===== config.mk =====
export PLATFORM = asap7
export DESIGN_NAME = fft3d_sequencer
export DESIGN_NICKNAME = d
export VERILOG_FILES = /design/src/rtl/fft3d_pkg.sv /design/src/rtl/fft3d_sequencer.sv
export SDC_FILE = /design/constraint.sdc
export NUM_CORES = 1
export LEC_CHECK = 0
export BUFFER_PORTS_ARGS = -buffer_cell BUFx2_ASAP7_75t_R
export CORE_MARGIN = 0.5
export CORE_UTILIZATION = 35
export CORNER = BC
export CTS_BUF_LIST = BUFx4_ASAP7_75t_R BUFx8_ASAP7_75t_R BUFx16f_ASAP7_75t_R
export CTS_CLUSTER_DIAMETER = 25
export DETAILED_ROUTE_END_ITERATION = 16
export MAX_ROUTING_LAYER = M5
export SLEW_MARGIN = 30
export SYNTH_ARGS = -nofsm -noshare
export SYNTH_HDL_FRONTEND = slang
export SYNTH_SLANG_ARGS = --single-unit

===== constraint.sdc =====
# times in ps, capacitances in fF
create_clock -name clk -period 230 [get_ports clk]
set_input_delay 11.5 -clock clk [delete_from_list [all_inputs] [get_ports clk]]
set_output_delay 11.5 -clock clk [all_outputs]
set_load 1 [all_outputs]

===== src/rtl/fft3d_pkg.sv =====
// Shared definitions for the 3D FFT engine: sequencer state encoding, one-hot
// dimension codes, default grid/FFT sizing and the pass-order lookup.
package fft3d_pkg;

   localparam int DEFAULT_DIMENSION   = 16;
   localparam int DEFAULT_NUM_FFTS    = 4;
   localparam int DEFAULT_FFT_LATENCY = 16;

   localparam logic [2:0] DIM_NONE = 3'b000;
   localparam logic [2:0] DIM_X    = 3'b001;
   localparam logic [2:0] DIM_Y    = 3'b010;
   localparam logic [2:0] DIM_Z    = 3'b100;

   typedef enum logic [1:0] {
      ST_IDLE = 2'd0,
      ST_RUN  = 2'd1,
      ST_GAP  = 2'd2,
      ST_FIN  = 2'd3
   } seq_state_t;

   // Forward transforms sweep X,Y,Z; inverse transforms unwind them as Z,Y,X.
   function automatic logic [2:0] pass_dim(input logic [1:0] pass, input logic inv);
      logic [2:0] dim;
      dim = DIM_NONE;
      case (pass)
         2'd0:    dim = inv ? DIM_Z : DIM_X;
         2'd1:    dim = DIM_Y;
         2'd2:    dim = inv ? DIM_X : DIM_Z;
         default: dim = DIM_NONE;
      endcase
      return dim;
   endfunction

endpackage


===== src/rtl/fft3d_sequencer.sv =====
// Sequences the three line-FFT passes of a 3D FFT over a DIMENSION^3 grid,
// driving the memory controller's dimension select and iteration index.
module fft3d_sequencer
   import fft3d_pkg::*;
#(
   parameter int DIMENSION   = DEFAULT_DIMENSION,
   parameter int NUM_FFTS    = DEFAULT_NUM_FFTS,
   parameter int FFT_LATENCY = DEFAULT_FFT_LATENCY,
   parameter int ITER_WIDTH  = 11
) (
   input  logic                  clk,
   input  logic                  rst,
   input  logic                  start,
   input  logic                  inverse,
   input  logic                  abort,
   input  logic                  fft_ready,
   output logic [2:0]            FFT_dim,
   output logic [ITER_WIDTH-1:0] FFT_iteration,
   output logic                  fft_rd_en,
   output logic                  fft_wr_en,
   output logic                  busy,
   output logic                  pass_done,
   output logic                  done
);

   localparam int LOAD_CYCLES = DIMENSION * DIMENSION;
   localparam int PASS_LEN    = LOAD_CYCLES + FFT_LATENCY;

   localparam logic [ITER_WIDTH-1:0] LOAD_END  = ITER_WIDTH'(LOAD_CYCLES);
   localparam logic [ITER_WIDTH-1:0] WB_START  = ITER_WIDTH'(FFT_LATENCY);
   localparam logic [ITER_WIDTH-1:0] PASS_LAST = ITER_WIDTH'(PASS_LEN - 1);

   if (NUM_FFTS < 1 || ITER_WIDTH < $clog2(PASS_LEN)) begin : g_bad_params
      $error("fft3d_sequencer: NUM_FFTS must be >= 1 and ITER_WIDTH must hold PASS_LEN-1");
   end

   seq_state_t            state_reg, state_next;
   logic [ITER_WIDTH-1:0] iter_reg, iter_next;
   logic [1:0]            pass_reg, pass_next;
   logic                  inv_reg, inv_next;

   always_ff @(posedge clk or negedge rst) begin
      if (!rst) begin
         state_reg <= ST_IDLE;
         iter_reg  <= '0;
         pass_reg  <= 2'd0;
         inv_reg   <= 1'b0;
      end else begin
         state_reg <= state_next;
         iter_reg  <= iter_next;
         pass_reg  <= pass_next;
         inv_reg   <= inv_next;
      end
   end

   always_comb begin
      state_next = state_reg;
      iter_next  = iter_reg;
      pass_next  = pass_reg;
      inv_next   = inv_reg;

      if (abort) begin
         state_next = ST_IDLE;
         iter_next  = '0;
         pass_next  = 2'd0;
      end else begin
         case (state_reg)
            ST_IDLE: begin
               if (start) begin
                  inv_next   = inverse;
                  pass_next  = 2'd0;
                  iter_next  = '0;
                  state_next = ST_RUN;
               end
            end
            ST_RUN: begin
               // A stall freezes everything, including the final-iteration exit.
               if (fft_ready) begin
                  if (iter_reg == PASS_LAST) begin
                     iter_next  = '0;
                     state_next = (pass_reg == 2'd2) ? ST_FIN : ST_GAP;
                  end else begin
                     iter_next = iter_reg + 1'b1;
                  end
               end
            end
            ST_GAP: begin
               pass_next  = pass_reg + 2'd1;
               state_next = ST_RUN;
            end
            ST_FIN: begin
               pass_next  = 2'd0;
               state_next = ST_IDLE;
            end
            default: begin
               state_next = ST_IDLE;
               iter_next  = '0;
               pass_next  = 2'd0;
            end
         endcase
      end
   end

   logic run_active;

   always_comb begin
      run_active    = (state_reg == ST_RUN);
      FFT_dim       = run_active ? pass_dim(pass_reg, inv_reg) : DIM_NONE;
      FFT_iteration = iter_reg;
      // Load and write-back windows overlap once the pipeline has filled.
      fft_rd_en     = run_active && fft_ready && (iter_reg < LOAD_END);
      fft_wr_en     = run_active && fft_ready && (iter_reg >= WB_START);
      busy          = (state_reg != ST_IDLE);
      pass_done     = (state_reg == ST_GAP) || (state_reg == ST_FIN);
      done          = (state_reg == ST_FIN);
   end

endmodule


==> metrics.txt, run 1 <==
power per cell area=9890 nW/um2; fmax=4.82 GHz; minimum clock period=207 ps; crit end category=flop; GPL Wtd Cong=0.526; worst vdd ir=2.17 mV; Synth top area share=40.2%; crit path kind=flop to flop; total power draw=0.000194 W; HPWL Detailed=221 um; clock skew=1.92 ps; critical path's slowest cell=DFFASRHQNx1; max-slew violation count=0; final net count=168; Synth Flop Type=DFFASRHQNx1; crit path launch=FFT_iteration[2]; Setup Fix Bufs, Post-CTS=0; drt first pass iters=2; startpoint types=flop; Synth Instances=113; Critical Path AT=241 ps; FP Rows=24; Mapped Area=15.1 um2; PortBufs=24; initial detailed-routing violation count=30; DIE AREA=57.3 um2; total wire length=284 um; flop-to-flop setup slack=23 ps; RSZ-0062 raised after global routing=false; final setup fails=0; most frequent cell after synthesis=INVx1; utilization after layout=46.8%; Tot GR Track Use=8.71%; IO Pins=25; clock slew at reported path FFs=15 ps; clk root buf=BUFx4; Post-synth ARST share=100%; worst-path cell chain=OR4x2 -> OR5x1 -> OA31x2 -> OA211x2; vias=1180; CTS tree=built; final setup TNS=0 ps; first-pass GRT wire length=495 um; Clock Sinks=16; synthesis-to-finish area growth=30.1%; Chip Height=7.57 um; worst-skew pair later-pin latency=38 ps; Synth Warn #=1; largest net degree at the start of global routing=18; die width=7.57 um; initial core utilization=36.0%; slowest stage delay, CP=52 ps; wire length per cell=1.36 um; #FFs+latches synth=16; Hold Path Class=input pin to asynchronous set/reset pin; max FFs per register=11; gr ovfl total=0; ratio of cells with drive above 1 in the final layout=39.8%; core area=42.0 um2; final worst path period share=90.2%; largest buffer count on any clock path=2; status=finished clean; Worst R2R Start=FFT_iteration[2]; vias in the first global route=1164; post-route ant nets=0; main area contributors after synthesis=DFFASRHQNx1 (40%), OAI21x1 (6.2%), OA211x2 (5.4%); WP data required=264 ps; Synth Area per Inst=0.134 um2; largest area contributor in the netlist=DFFASRHQNx1; clock buffer count from CTS=3; Fin. Hold Viols=0; most common library cells after synthesis=INVx1 (18), DFFASRHQNx1 (16), OAI21x1 (8), NOR2x1 (7), OA211x2 (7); library cells used by synthesis=27; H-tree depth=1; Vias/cell=5.65; sequential fraction of the synthesis area=40.2%; Max-Cap Viols=0; P_leak=10.3 nW; crit-path max FO=11; Max-slew headroom=81.5%; # DRC=0; Worst Max-Slew Pin Slew=59.1 ps; diode count=0
## worst max-delay path, delay by kind of cell, from the launching register on
family	cells	cell delay, ps
AO/OA/AOI/OAI	2	64
flip-flops	1	52
AND/OR/NAND/NOR	2	86
## routing by layer
layer  up-vias  wire [um]  track usage [%]
M3          50        143             13.3
M4          13         21             2.11
M7           -          0                -
M1         466          -                -
M6           0          0                -
M5           0          7             1.68
M2         651        112             15.7
## where the power goes
group	switching, W	internal (W)
Clock	0.0000346	0.0000507
Combinational	0.0000224	0.0000194
Sequential	0.00000292	0.0000644
## through the flow
step	std cells	hold slack (ps)	instance area, um2	setup WS [ps]
final	209	1.22	19.7	22.5
after global routing	209	3.08	19.7	17.2
after CTS	209	2.27	19.7	22.7
after detailed placement	197	18.6	18.6	24.4
after global placement	197	18.3	18.6	27.2
after floorplan	128	-5.40	15.8	31.6
## layout by cell type (no fill, tap or decap)
master,n
AND4x1,4
BUFx8,1
OR3x4,2
BUFx3,3
INVx1,18
OR2x4,2
OR4x1,3
XNOR2x2,2
DFFASRHQNx1,16
OA211x2,7
AND2x2,3
AO21x1,5
OA21x2,4
OR3x1,5
AOI21x1,3
OR2x2,2
OR5x1,1
OR4x2,1
NAND2x1,4
OAI21x1,8
AND5x1,1
OA31x2,2
NOR2x1,7
BUFx2,32
AND3x1,6
TIEHIx1,16
BUFx4,3
## timing repair
| action | 4_1_cts | 5_1_grt |
|---|---|---|
| hold buffers | 8 | 0 |
| gates resized for setup | 0 | 0 |
| endpoints found under the hold margin | 20 | 0 |
## final cells by class
cell class | count | area [um2]
timing repair buffer | 35 | 2.60
clock buffer | 4 | 0.481
tie | 16 | 0.700
sequential | 16 | 6.07
multi-input combinational | 72 | 7.63
fill | 251 | 22.3
inverter | 18 | 0.787
tap | 48 | 1.40
## path summary, 6_finish.rpt
path / cells after the start / to
worst max-delay path: 4 / FFT_iteration[4]
worst min-delay path: 3 / FFT_iteration[9]
worst max register to register: 4 / FFT_iteration[4]
worst min register to register: 1 / FFT_iteration[7]
max in group asynchronous: 3 / FFT_iteration[1]
min in group clk: 3 / inv_reg
## cell families (layout without fill, tap and decap cells)
family,Yosys count,after routing,share of synthesized area [%]
other,1,16,0.290
XOR/XNOR,2,2,2.12
buffers and inverters,24,57,9.07
AO/OA/AOI/OAI,29,29,22.4
AND/OR/NAND/NOR,41,41,26.0
flip-flops,16,16,40.2
No activity file was read; power rests on OpenSTA's default activity.
==> inputs of run 2 (changes only) <==
--- a/config.mk
+++ b/config.mk
@@ -13,6 +13,7 @@
 export CTS_CLUSTER_DIAMETER = 25
 export DETAILED_ROUTE_END_ITERATION = 16
 export MAX_ROUTING_LAYER = M5
+export PLACE_DENSITY = 0.56
 export SLEW_MARGIN = 30
 export SYNTH_ARGS = -nofsm -noshare
 export SYNTH_HDL_FRONTEND = slang
==> metrics.txt, run 2 (same netlist as run 1, synthesis figures left out) <==
total power draw=0.000195 W; drt first pass iters=2; worst-skew pair later-pin latency=38 ps; Hold Path Class=input pin to asynchronous set/reset pin; Max-slew headroom=81.9%; clock buffer count from CTS=3; largest buffer count on any clock path=2; worst-path cell chain=OR4x2 -> OR5x1 -> OA31x2 -> OA211x2; fmax=4.82 GHz; Setup Fix Bufs, Post-CTS=0; largest net degree at the start of global routing=18; RSZ-0062 raised after global routing=false; clock network power share=44.0%; Critical Path AT=241 ps; ratio of cells with drive above 1 in the final layout=39.8%; clock slew at reported path FFs=15 ps; switching power=0.0000603 W; Tot GR Track Use=8.97%; synthesis-to-finish area growth=30.1%; post-cts sizing count=0; HPWL Detailed=213 um; DIE AREA=57.3 um2; CTS tree=built; clk root buf=BUFx4; Clock Sinks=16; max-slew violation count=0; wire length on M2=116 um; Fin. Hold Viols=0; clock skew=1.50 ps; cell internal pwr=0.000135 W; PortBufs=24; final setup TNS=0 ps; sequential power share=34.7%; # DRC=0; Vias/cell=5.67; vias=1186; slowest stage delay, CP=52 ps; final worst path period share=90.2%; switch share=30.9%; utilization after layout=46.8%; startpoint types=flop; first-pass GRT wire length=501 um; wire length per cell=1.35 um; die width=7.57 um; initial core utilization=36.0%; H-tree depth=1; final net count=168; initial detailed-routing violation count=18; critical path's slowest cell=DFFASRHQNx1; commonest cells after routing, fill and taps aside=BUFx2 (32), INVx1 (18), DFFASRHQNx1 (16), TIEHIx1 (16), OAI21x1 (8); total wire length=282 um; worst vdd ir=2.11 mV; IO Pins=25; minimum clock period=207 ps; core area=42.0 um2; Max-Cap Viols=0; post-route ant nets=0; WP data required=264 ps; diode count=0; hold_buf cts=8; status=finished clean; M4 routed WL=22 um; vias in the first global route=1149; P_leak=10.3 nW; top sig layer=M5; max FFs per register=11; commonest non-fill, non-tap cell in the layout=BUFx2; GPL Wtd Cong=0.507; Chip Height=7.57 um; power per cell area=9910 nW/um2; Worst Max-Slew Pin Slew=57.9 ps; gr ovfl total=0; M3 routed WL=131 um; FP Rows=24; crit end category=flop; Logic pwr share=21.3%; crit path kind=flop to flop; crit-path max FO=11; final setup fails=0
## run 2: path summary, 6_finish.rpt
check	slack (ps)	cells after the start	to	from
worst max-delay path	23	4	FFT_iteration[1]	FFT_iteration[2]
worst min-delay path	1	3	FFT_iteration[5]	rst
worst max register to register	23	4	FFT_iteration[1]	FFT_iteration[2]
worst min register to register	49	1	FFT_iteration[7]	FFT_iteration[7]
max in group asynchronous	218	3	pass_reg[1]	rst
min in group clk	3	3	inv_reg	start
## run 2: critical path: cells and delay by family (launching register included)
family | cells | cell delay, ps
AOI/OAI and AO/OA | 2 | 64
DFF | 1 | 52
and+or+nand+nor | 2 | 86
## run 2: routing by layer
layer | track usage [%] | vias up
M2 | 17.3 | 635
M4 | 1.60 | 21
M6 | - | 0
M1 | - | 466
M5 | 3.20 | 0
M7 | - | -
M3 | 12.0 | 64
## run 2: cell type report
| cell class | count | area (um2) |
|---|---|---|
| Multi-Input combinational cell | 72 | 7.63 |
| Timing Repair Buffer | 35 | 2.60 |
| Fill cell | 272 | 22.3 |
| Tie cell | 16 | 0.700 |
| Tap cell | 48 | 1.40 |
| Clock buffer | 4 | 0.481 |
| Sequential cell | 16 | 6.07 |
| Inverter | 18 | 0.787 |
## run 2: power groups by stage
| stage | logic [W] | clock network (W) | registers [W] |
|---|---|---|---|
| global placement | 0.0000384 | 0 | 0.0000692 |
| detailed placement | 0.0000386 | 0 | 0.0000693 |
| floorplan | 0.0000314 | 0 | 0.0000681 |
| finish | 0.0000415 | 0.0000857 | 0.0000676 |
| global route | 0.0000438 | 0.0000903 | 0.0000678 |
| CTS | 0.0000416 | 0.0000867 | 0.0000677 |
## run 2: metrics by stage
step | setup WS [ps] | hold slack (ps) | instance area [um2] | instances
floorplan | 31.6 | -5.40 | 15.8 | 128
global placement | 27.0 | 18.3 | 18.6 | 197
detailed placement | 25.2 | 18.5 | 18.6 | 197
CTS | 23.4 | 2.01 | 19.7 | 209
global route | 18.0 | 2.54 | 19.7 | 209
finish | 22.6 | 1.48 | 19.7 | 209
